==> config.mk <==
export PLATFORM = asap7
export DESIGN_NAME = motor_pwm_driver
export DESIGN_NICKNAME = d
export VERILOG_FILES = /design/src/rtl/motor_pwm_driver.sv
export SDC_FILE = /design/constraint.sdc
export NUM_CORES = 1
export LEC_CHECK = 0
export ABC_AREA = 0
export BUFFER_PORTS_ARGS = -buffer_cell BUFx2_ASAP7_75t_R
export CORE_MARGIN = 1
export CORE_UTILIZATION = 50
export CORNER = BC
export DETAILED_ROUTE_END_ITERATION = 10
export PLACE_DENSITY = 0.79
export SYNTH_ARGS = -nofsm -noshare
export SYNTH_HDL_FRONTEND = slang
export SYNTH_SLANG_ARGS = --single-unit
==> constraint.sdc <==
# times in ps, capacitances in fF
create_clock -name clk -period 360 [get_ports clk]
set_clock_uncertainty 5 [all_clocks]
set_input_delay 36 -clock clk [delete_from_list [all_inputs] [get_ports clk]]
set_output_delay 36 -clock clk [all_outputs]
set_load 5 [all_outputs]
==> src/rtl/motor_pwm_driver.sv <==
// Dual-channel (left/right) motor driver: slew-limited duty ramps plus a PWM output.
// A channel reverses direction only from duty 0 and only after a dead time has elapsed.
module motor_pwm_driver #(
    parameter int unsigned PRESCALE    = 10,
    parameter int unsigned RAMP_DIV    = 50000,
    parameter int unsigned RAMP_STEP   = 16,
    parameter int unsigned DEAD_CYCLES = 5000
) (
    input  logic       clk,
    input  logic       rst_n,
    input  logic       enable,
    input  logic [3:0] instruction,
    output logic       pwm_l,
    output logic       pwm_r,
    output logic       dir_l,
    output logic       dir_r,
    output logic [7:0] duty_l,
    output logic [7:0] duty_r,
    output logic       busy
);
    localparam int unsigned PreW  = (PRESCALE > 1) ? $clog2(PRESCALE) : 1;
    localparam int unsigned RampW = (RAMP_DIV > 1) ? $clog2(RAMP_DIV) : 1;
    localparam int unsigned DeadW = (DEAD_CYCLES > 1) ? $clog2(DEAD_CYCLES) : 1;

    localparam logic [PreW-1:0]  PreMax   = PreW'(PRESCALE - 1);
    localparam logic [RampW-1:0] RampMax  = RampW'(RAMP_DIV - 1);
    localparam logic [DeadW-1:0] DeadLoad = DeadW'(DEAD_CYCLES - 1);
    localparam logic [7:0]       Step     = 8'(RAMP_STEP);

    typedef enum logic [1:0] {StIdle, StDrive, StStop, StDead} ch_state_e;

    // Index 0 is the left channel, index 1 the right channel.
    ch_state_e        state_q [2];
    ch_state_e        state_d [2];
    logic [1:0]       dir_q, dir_d;
    logic [7:0]       duty_q  [2];
    logic [7:0]       duty_d  [2];
    logic [DeadW-1:0] dead_q  [2];
    logic [DeadW-1:0] dead_d  [2];

    logic [7:0]       mag;
    logic [7:0]       tgt [2];
    logic [1:0]       tdir;

    logic [PreW-1:0]  pre_q;
    logic [RampW-1:0] ramp_q;
    logic [7:0]       cnt_q;
    logic [7:0]       active_q [2];
    logic [1:0]       pwm_q;
    logic             tick, pwm_step;

    assign tick     = (ramp_q == RampMax);
    assign pwm_step = (pre_q == PreMax);

    always_comb begin
        case (instruction[3:2])
            2'd0:    mag = 8'd64;
            2'd1:    mag = 8'd128;
            2'd2:    mag = 8'd192;
            default: mag = 8'd255;
        endcase
        case (instruction[1:0])
            2'b00:   tdir = 2'b00;
            2'b01:   tdir = 2'b11;
            2'b10:   tdir = 2'b01;
            default: tdir = 2'b10;
        endcase
        tgt[0] = enable ? mag : 8'd0;
        tgt[1] = enable ? mag : 8'd0;
    end

    always_ff @(posedge clk or negedge rst_n) begin
        if (!rst_n) begin
            for (int i = 0; i < 2; i++) begin
                state_q[i] <= StIdle;
                duty_q[i]  <= '0;
                dead_q[i]  <= '0;
            end
            dir_q <= '0;
        end else begin
            for (int i = 0; i < 2; i++) begin
                state_q[i] <= state_d[i];
                duty_q[i]  <= duty_d[i];
                dead_q[i]  <= dead_d[i];
            end
            dir_q <= dir_d;
        end
    end

    always_comb begin
        for (int i = 0; i < 2; i++) begin
            state_d[i] = state_q[i];
            case (state_q[i])
                StIdle: begin
                    if (tgt[i] != 8'd0) state_d[i] = (tdir[i] == dir_q[i]) ? StDrive : StDead;
                end
                StDrive: begin
                    if (tgt[i] == 8'd0 || tdir[i] != dir_q[i]) state_d[i] = StStop;
                end
                StStop: begin
                    if (duty_q[i] == 8'd0) begin
                        state_d[i] = StIdle;
                    end else if (tgt[i] != 8'd0 && tdir[i] == dir_q[i]) begin
                        state_d[i] = StDrive;
                    end
                end
                StDead: begin
                    if (dead_q[i] == '0 || tdir[i] == dir_q[i]) state_d[i] = StIdle;
                end
                default: state_d[i] = StIdle;
            endcase
        end
    end

    // Duty stepping follows the next state, so a target change on a tick cycle steps at once.
    always_comb begin
        logic [8:0] up;
        up    = '0;
        dir_d = dir_q;
        for (int i = 0; i < 2; i++) begin
            duty_d[i] = duty_q[i];
            dead_d[i] = dead_q[i];
            up        = {1'b0, duty_q[i]} + {1'b0, Step};
            if (state_q[i] == StDead) begin
                if (dead_q[i] == '0) begin
                    dir_d[i] = tdir[i];
                end else begin
                    dead_d[i] = dead_q[i] - DeadW'(1);
                end
            end else if (state_d[i] == StDead) begin
                dead_d[i] = DeadLoad;
            end
            case (state_d[i])
                StDrive: begin
                    if (tick) begin
                        if (duty_q[i] < tgt[i]) begin
                            duty_d[i] = (up >= {1'b0, tgt[i]}) ? tgt[i] : up[7:0];
                        end else if (duty_q[i] > tgt[i]) begin
                            duty_d[i] = (duty_q[i] - tgt[i] > Step) ? duty_q[i] - Step : tgt[i];
                        end
                    end
                end
                StStop: begin
                    if (tick) duty_d[i] = (duty_q[i] > Step) ? duty_q[i] - Step : 8'd0;
                end
                default: duty_d[i] = '0;
            endcase
        end
    end

    assign busy = (state_q[0] != StIdle) || (state_q[1] != StIdle);

    // Active duty only changes at the period wrap so a PWM period is never cut short.
    always_ff @(posedge clk or negedge rst_n) begin
        if (!rst_n) begin
            pre_q  <= '0;
            ramp_q <= '0;
            cnt_q  <= '0;
            pwm_q  <= '0;
            for (int i = 0; i < 2; i++) active_q[i] <= '0;
        end else begin
            ramp_q <= tick ? '0 : ramp_q + RampW'(1);
            pre_q  <= pwm_step ? '0 : pre_q + PreW'(1);
            if (pwm_step) begin
                cnt_q <= cnt_q + 8'd1;
                if (cnt_q == 8'hff) begin
                    for (int i = 0; i < 2; i++) active_q[i] <= duty_q[i];
                end
            end
            for (int i = 0; i < 2; i++) pwm_q[i] <= (cnt_q < active_q[i]);
        end
    end

    assign pwm_l  = pwm_q[0];
    assign pwm_r  = pwm_q[1];
    assign dir_l  = dir_q[0];
    assign dir_r  = dir_q[1];
    assign duty_l = duty_q[0];
    assign duty_r = duty_q[1];

endmodule

==> results.ini, run 1 <==
[outcome]
status = finished, final reports clean

[clock_tree]
clockRootBuffer = BUFx4
cts_buffers = 9
cts_tree = built
clkTransAtPathRegs_ps = 18
cts_buffer_depth = 2
h-tree-depth = 3
cts.repair.resized = 0
cts_sinks = 82
clock_latency_ps = 48

[finish]
layout_common_cells = DFFASRHQNx1 (82), TIEHIx1 (82), INVx1 (50)
synthToLayoutAreaGrowth_pct = 11.02
instances_no_fill = 716
n_antenna_cell = 0
final_nets = 629
drive_gt1_frac = 0.3275

[timing]
finalCritPeriodShare = 0.8579
fin_tns_setup_ps = 0
grt_setup_unrepaired = false
finalMaxSlewViolations = 0
setup_violations = 0
post-route-min-period_ps = 308.9
fmax_ghz = 3.238
tightest_slew_ps = 132.3
relSlewSlack = 0.5865
hold_viol = 0

[logic_synthesis]
syn_inst = 525
avgSynthCellArea_um2 = 0.1434
synthesis.area_um2 = 75.29
async_flop_share = 1.000
synth_seq_area_share = 0.4129
synth_top_flop_cell = DFFASRHQNx1
synth.top_cell.area_share = 0.4129
ys_top_cells_by_area = DFFASRHQNx1 (41%), XNOR2x2 (5.5%), OA21x2 (5.0%)
ys_ff_latch = 82
ys_types = 40
yosys.area.top_type = DFFASRHQNx1
synth-warning-count = 1

[power]
leakagePower_nw = 44.34
finalPower_mw = 1.238
peakVddDrop_mv = 4.179
power_density_nw_per_um2 = 14810

[floorplanning]
num_rows = 45
dieHeight_um = 14.27
dieWidth_um = 14.27
core_um2 = 148.3
io_pins = 28
dieArea_um2 = 203.7
start_util = 0.5078

[detailed_routing]
drtIter0Drc = 151
via_count = 4993
final_antenna_net_count = 0
vias_per_cell = 6.973
wl_m2_um = 479
first_pass_iters = 4
wl_per_cell_um = 1.757
wl_m4_um = 84
route.m3.wl_um = 655
wirelength_um = 1258
drc = 0

[worst_setup_path]
crit_slowest_cell = DFFASRHQNx1
critPathMaxFanout = 5
path_class = reg -> reg
worstReg2RegEnd = ramp_q[14]
cp-end-kind = flop
cp.required_ps = 390
reg2reg_depth = 9
r2r_start = ramp_q[0]
start_kind = flop
cpPeakStageDelay_ps = 57
crit_chain = OR4x2 > OR3x2 > OR3x2 > OR2x6 > OR3x2 > OR2x2 > OR3x2 > XNOR2x2 > AND2x2
cp.arrival_ps = 339
reg2reg_slack_ps = 51
crit_path_frequent_cell = OR3x2

[grt]
grt_overflow_total = 0
grt_max_degree = 83
grt.total_usage = 0.07742
grt_pass1_vias = 4627
grt_first_pass_wirelength_um = 2116

[placement]
portBuffers = 27
gp_congestion = 0.5396
dp_cells = 700
dp_hpwl_um = 919.8

[run]
cap_violations = 0

[min_path]
hold_path.class = in -> async

worst max-delay path by stage:
stage / start / endpoint / slack, ps / depth (start not counted)
4_1_cts: ramp_q[0] / ramp_q[14] / 52 / 9
6_report: ramp_q[0] / ramp_q[14] / 51 / 9
5_1_grt: dead_q[0] / duty_r[6] / 42 / 9
2_1_floorplan: ramp_q[0] / ramp_q[14] / 65 / 9
3_3_place_gp: ramp_q[0] / ramp_q[14] / 60 / 9
3_5_place_dp: ramp_q[0] / ramp_q[14] / 55 / 9
timing repair:
action | in CTS | in global routing
setup buffers | 0 | 0
hold buffers | 1 | 0
hold endpoints to repair | 1 | 0
cells by family after synthesis:
group | after synthesis | synth area share
fa+ha+maj | 6 | 0.01046
xor+xnor | 43 | 0.09160
other cells | 1 | 0.0005809
buf+inv | 77 | 0.05693
simple gates | 182 | 0.2283
flops | 82 | 0.4129
compound gates | 134 | 0.1993
routing by layer:
layer | vias up | share of wire | GRT usage
M7 | - | 0 | 0
M6 | 0 | 0 | 0
M5 | 0 | 0.030 | 0.03009
M4 | 39 | 0.067 | 0.01530
M3 | 216 | 0.52 | 0.1600
M2 | 2835 | 0.38 | 0.1720
M1 | 1903 | - | -
critical path: cells and delay by family, from the launching register on:
family | cells | cell delay, ps
DFF | 1 | 57
and+or+nand+nor | 8 | 210
xor gates and xnor gates | 1 | 22
layout make-up:
type | instances | area [um2]
clock inverters | 1 | 0.07290
well taps | 90 | 2.624
fillers | 763 | 64.69
tie cells | 82 | 3.587
multi-input cells | 365 | 39.88
clock buffers | 14 | 1.706
repair buffers | 32 | 2.449
inverters | 50 | 2.187
flip-flops and latches | 82 | 31.08
report_power, final:
| part | internal (mW) | switching, mW |
|---|---|---|
| clock network | 0.118 | 0.113 |
| logic | 0.293 | 0.332 |
| registers | 0.313 | 0.0695 |
metrics by stage:
step | instance area [um2] | setup WS (ps) | utilization | hold WS (ps)
2_1_floorplan | 78.83 | 64.60 | - | 14.10
3_3_place_gp | 81.74 | 59.90 | 0.5512 | 36.98
3_5_place_dp | 81.74 | 54.95 | 0.5512 | 38.65
4_1_cts | 83.59 | 51.95 | 0.5637 | 3.685
5_1_grt | 83.59 | 42.34 | 0.5637 | 0.1971
6_report | 83.59 | 51.14 | 0.5637 | 0.2821
cells in the mapped netlist (all sizes together), types with 7 or more instances:
library cell and n:
OA211 9, AND3 24, XNOR2 26, AND4 14
AO22 7, DFFASRHQN 82, AND2 29, NAND2 29
OA21 37, AO21 32, NOR2 23, AOI21 14
XOR2 17, INV 50, BUF 27, OR2 19
OR3 29, OAI21 15
flip-flops by register name, indices dropped and copies added (netlist names):
signal,count
dead_q,26
ramp_q,16
active_q,10
cnt_q,8
duty_l,5
duty_r,5
pre_q,4
state_q,4
dir_q,2
pwm_q,2
Note: power is estimated with default switching activity, not from simulation.
==> run 2: changes to the inputs <==
--- a/config.mk
+++ b/config.mk
@@ -12,6 +12,8 @@
 export CORNER = BC
 export DETAILED_ROUTE_END_ITERATION = 10
 export PLACE_DENSITY = 0.79
+export RECOVER_POWER = 50
+export SKIP_CTS_REPAIR_TIMING = 1
 export SYNTH_ARGS = -nofsm -noshare
 export SYNTH_HDL_FRONTEND = slang
 export SYNTH_SLANG_ARGS = --single-unit
==> run 2 against run 1 <==
  * Worst hold slack gained 10 ps
  * Die area is the same
  * Critical path depth is the same
  * First-iteration DRC count is the same
  * Total power is essentially flat
  * Combinational power is essentially flat
  * Wire length is the same
  * Global-route usage is essentially flat
  * Critical endpoint unchanged
  * Clock-buffer cell count is the same
  * Sequential cell count is the same
  * Largest cell class unchanged
  * Core utilization is essentially flat
==> results.ini, run 2 (synthesis gave the netlist of run 1 again) <==
[outcome]
status = finished, final reports clean

[detailed_routing]
drtIter0Drc = 151
route.m3.wl_um = 655
via_count = 4991
wirelength_um = 1258
first_pass_iters = 4
wl_per_cell_um = 1.757
wl_m4_um = 84
vias_per_cell = 6.971
wl_m2_um = 479
final_antenna_net_count = 0
drc = 0

[power]
p_sw_mw = 0.5145
comb_power_share = 0.504
p_seq_frac = 0.309
power_density_nw_per_um2 = 14820
finalPower_mw = 1.238
p_sw_frac = 0.4157
peakVddDrop_mv = 4.180
clockPowerShare = 0.187
p_int_mw = 0.7233
leakagePower_nw = 44.25

[clock_tree]
clkTransAtPathRegs_ps = 18
cts_tree = built
cts_buffers = 9
cts_buffer_depth = 2
h-tree-depth = 3
cts_sinks = 82
clockRootBuffer = BUFx4
clock_latency_ps = 48

[floorplanning]
dieHeight_um = 14.27
core_um2 = 148.3
num_rows = 45
io_pins = 28
start_util = 0.5078
dieWidth_um = 14.27
dieArea_um2 = 203.7

[worst_setup_path]
path_class = reg -> reg
cp.required_ps = 390
critPathMaxFanout = 5
crit_start = ramp_q[0]
reg2reg_slack_ps = 51
r2r_start = ramp_q[0]
cp-end-kind = flop
reg2reg_depth = 9
start_kind = flop
cp.arrival_ps = 339
worstReg2RegEnd = ramp_q[14]

[timing]
hold_viol = 0
finalMaxSlewViolations = 0
tightest_slew_ps = 277.7
relSlewSlack = 0.1323
grt_setup_unrepaired = false
fin_tns_setup_ps = 0
post-route-min-period_ps = 308.9
finalCritPeriodShare = 0.8579
fmax_ghz = 3.238
setup_violations = 0

[finish]
largest-register = dead_q
layout_common_cells = DFFASRHQNx1 (82), TIEHIx1 (82), INVx1 (50)
drive_gt1_frac = 0.3275
largest_reg_flops = 26
reg_top3 = dead_q: 26 flops, ramp_q: 16 flops, active_q: 10 flops
n_antenna_cell = 0
fill_cells = 764
final_nets = 629
synthToLayoutAreaGrowth_pct = 10.92

[min_path]
min_to = state_q[0]
min-delay-start = enable
hold_depth = 2
hold_path.class = in -> reg

[placement]
dp_hpwl_um = 919.8
gp_congestion = 0.5396
portBuffers = 27

[grt]
grt_first_pass_wirelength_um = 2114
grt_max_degree = 83
grt_pass1_vias = 4623
grt_overflow_total = 0
grt.total_usage = 0.07735

[run]
cap_violations = 0

[run 2: cell count changes in the layout (fill, tap and decap cells not counted)]
cell	change
BUFx2	+1
BUFx6f	-1
[run 2: area by class of cell]
cell class                      count  area (um2)  share of cell area
Multi-Input combinational cell    365       39.88              0.4775
Sequential cell                    82       31.08              0.3722
Tie cell                           82       3.587             0.04295
Tap cell                           90       2.624             0.03142
Timing Repair Buffer               32       2.377             0.02846
Inverter                           50       2.187             0.02619
Clock buffer                       14       1.706             0.02043
Clock inverter                      1     0.07290           0.0008729
[run 2: critical path, stage by stage (launching register included)]
cell and delay (ps):
DFFASRHQNx1 57, OR4x2 42, OR3x2 30, OR3x2 28, OR2x6 21, OR3x2 28, OR2x2 20, OR3x2 28
XNOR2x2 22, AND2x2 14
[run 2: metal layers]
| metal | vias to the layer above | global-route usage | share of wire |
|---|---|---|---|
| M6 | 0 | 0 | 0 |
| M3 | 214 | 0.1597 | 0.52 |
| M7 | - | 0 | 0 |
| M2 | 2835 | 0.1720 | 0.38 |
| M5 | 0 | 0.03009 | 0.031 |
| M1 | 1903 | - | - |
| M4 | 39 | 0.01530 | 0.067 |
[run 2: worst max-delay path by stage]
| stage | to | cells past startpoint |
|---|---|---|
| 2_1_floorplan | ramp_q[14] | 9 |
| 3_3_place_gp | ramp_q[14] | 9 |
| 3_5_place_dp | ramp_q[14] | 9 |
| 4_1_cts | ramp_q[14] | 9 |
| 5_1_grt | duty_r[6] | 9 |
| 6_report | ramp_q[14] | 9 |
[run 2: power by group through the flow]
stage          clock (mW)  combinational (mW)  sequential (mW)
2_1_floorplan           0               0.590            0.365
3_3_place_gp            0               0.613            0.388
3_5_place_dp            0               0.620            0.389
4_1_cts             0.234               0.623            0.382
5_1_grt             0.244               0.652            0.388
6_report            0.231               0.624            0.383
[run 2: stage by stage]
stage | setup WS [ps] | instances | instance area (um2) | hold slack, ps | utilization
finish | 51.14 | 716 | 83.51 | 10.74 | 0.5632
global route | 42.34 | 716 | 83.51 | 8.439 | 0.5632
CTS | 51.95 | 715 | 83.51 | -1.841 | 0.5632
detailed placement | 54.95 | 700 | 81.74 | 38.65 | 0.5512
global placement | 59.90 | 700 | 81.74 | 36.98 | 0.5512
floorplan | 64.60 | 606 | 78.83 | 14.10 | -
==> run 3: changes to the inputs <==
--- a/config.mk
+++ b/config.mk
@@ -8,10 +8,10 @@
 export ABC_AREA = 0
 export BUFFER_PORTS_ARGS = -buffer_cell BUFx2_ASAP7_75t_R
 export CORE_MARGIN = 1
-export CORE_UTILIZATION = 50
+export CORE_UTILIZATION = 57
 export CORNER = BC
 export DETAILED_ROUTE_END_ITERATION = 10
-export PLACE_DENSITY = 0.79
+export PLACE_DENSITY = 0.87
 export RECOVER_POWER = 50
 export SKIP_CTS_REPAIR_TIMING = 1
 export SYNTH_ARGS = -nofsm -noshare
==> run 3 against run 2 <==
  * Sequential cell count unchanged
  * Sequential power about the same
  * Worst hold slack got worse by 3.0 ps
  * Combinational power about the same
  * Clock power about the same
  * Sequential share of layout area increased by 0.078 points
  * Wire length decreased by 2.1%
  * Critical endpoint unchanged
  * First-iteration DRC count decreased by 29%
  * Final area decreased by 0.21%
  * Final cell count decreased by 0.84%
  * Clock-buffer cell count unchanged
  * Non-clock buffer count unchanged
==> results.ini, run 3 (synthesis gave the netlist of run 1 again) <==
[outcome]
status = finished, final reports clean

[worst_setup_path]
crit_slowest_cell = DFFASRHQNx1
cp.required_ps = 390
cp-end-kind = flop
crit_path_frequent_cell = OR3x2
crit_chain = OR4x2 > OR3x2 > OR3x2 > OR2x6 > OR3x2 > OR2x2 > OR3x2 > XNOR2x2 > AND2x2
critPathMaxFanout = 5
r2r_start = ramp_q[0]
path_class = reg -> reg
reg2reg_slack_ps = 52
cp.arrival_ps = 338
cp_top_family = simple AND/OR/NAND/NOR gates
cpPeakStageDelay_ps = 56
reg2reg_depth = 9
critPathBufInv = 0
worstReg2RegEnd = ramp_q[14]
start_kind = flop

[clock_tree]
clkTransAtPathRegs_ps = 18
cts_buffer_depth = 2
cts_sinks = 82
clockRootBuffer = BUFx4
h-tree-depth = 3
cts_tree = built
clock_latency_ps = 48
cts_buffers = 9

[finish]
largest_reg_flops = 26
reg_top3 = dead_q: 26 flops, ramp_q: 16 flops, active_q: 10 flops
largest-register = dead_q
layout_common_cells = DFFASRHQNx1 (82), TIEHIx1 (82), INVx1 (50)
synthToLayoutAreaGrowth_pct = 10.69
n_antenna_cell = 0
final_nets = 629
fill_cells = 678
drive_gt1_frac = 0.3275

[grt]
grt_max_degree = 46
grt.total_usage = 0.08632
use_m3 = 0.1732
grt_overflow_total = 0
m2_usage = 0.2012
grt_first_pass_wirelength_um = 2070
grt_pass1_vias = 4517
grt_use_m4 = 0.01722
busiest_layer = M2

[placement]
gp_congestion = 0.5530
portBuffers = 27
dp_hpwl_um = 914.7

[detailed_routing]
wirelength_um = 1231
vias_per_cell = 7.115
wl_per_cell_um = 1.734
route.m3.wl_um = 627
first_pass_iters = 4
drtIter0Drc = 107
final_antenna_net_count = 0
wl_m4_um = 103
via_count = 5052
wl_m2_um = 454
drc = 0

[power]
p_sw_frac = 0.4150
p_int_mw = 0.7230
finalPower_mw = 1.236
leakagePower_nw = 44.25
clockPowerShare = 0.185
peakVddDrop_mv = 5.049
p_sw_mw = 0.5129
p_seq_frac = 0.310
comb_power_share = 0.504
power_density_nw_per_um2 = 14830

[floorplanning]
core_um2 = 129.8
dieWidth_um = 13.49
start_util = 0.5800
io_pins = 28
num_rows = 42
dieHeight_um = 13.49
dieArea_um2 = 182.1

[timing]
finalCritPeriodShare = 0.8559
tightest_slew_ps = 148.1
post-route-min-period_ps = 308.1
hold_ws_ps = 7.760
finalMaxSlewViolations = 0
hold_viol = 0
setup_violations = 0
fmax_ghz = 3.246
relSlewSlack = 0.5373
grt_setup_unrepaired = false
fin_tns_setup_ps = 0

[min_path]
hold_path.class = in -> async

[run]
cap_violations = 0

run 3: cell counts in the layout (fill, tap and decap cells not counted):
No cell type changed its count.
run 3: power groups by stage:
stage	Sequential (mW)	Combinational [mW]	Clock (mW)
global route	0.389	0.650	0.242
CTS	0.383	0.623	0.233
global placement	0.388	0.610	0
finish	0.384	0.623	0.229
floorplan	0.365	0.590	0
detailed placement	0.390	0.620	0
run 3: cell type report:
type | instances | area (um2) | share of cell area
multi-input cells | 365 | 39.88 | 0.4785
flip-flops and latches | 82 | 31.08 | 0.3730
tie cells | 82 | 3.587 | 0.04304
well taps | 84 | 2.449 | 0.02939
repair buffers | 32 | 2.377 | 0.02852
inverters | 50 | 2.187 | 0.02624
clock buffers | 14 | 1.706 | 0.02047
clock inverters | 1 | 0.07290 | 0.0008747
run 3: worst max path at each step:
stage,from,end,cells past startpoint
6_report,ramp_q[0],ramp_q[14],9
5_1_grt,dead_q[0],duty_r[6],9
4_1_cts,ramp_q[0],ramp_q[14],9
3_5_place_dp,ramp_q[0],ramp_q[14],9
3_3_place_gp,ramp_q[0],ramp_q[14],9
2_1_floorplan,ramp_q[0],ramp_q[14],9
run 3: layer usage:
| layer | part of all wire | up-vias |
|---|---|---|
| M7 | 0 | - |
| M4 | 0.084 | 42 |
| M6 | 0.0016 | 0 |
| M2 | 0.37 | 2808 |
| M3 | 0.51 | 297 |
| M1 | - | 1903 |
| M5 | 0.035 | 2 |
run 3: worst reg2reg max path: cells and delay by family, from the launching register on:
family / cells / stage delay (ps)
xor+xnor: 1 / 22
simple gates: 8 / 212
flops: 1 / 56
run 3: metrics by stage:
step	setup slack (ps)	cell area (um2)	util	instances
2_1_floorplan	64.60	78.83	-	606
5_1_grt	44.93	83.34	0.6420	710
3_3_place_gp	60.02	81.56	0.6283	694
6_report	51.89	83.34	0.6420	710
4_1_cts	52.33	83.34	0.6420	709
3_5_place_dp	55.90	81.56	0.6283	694
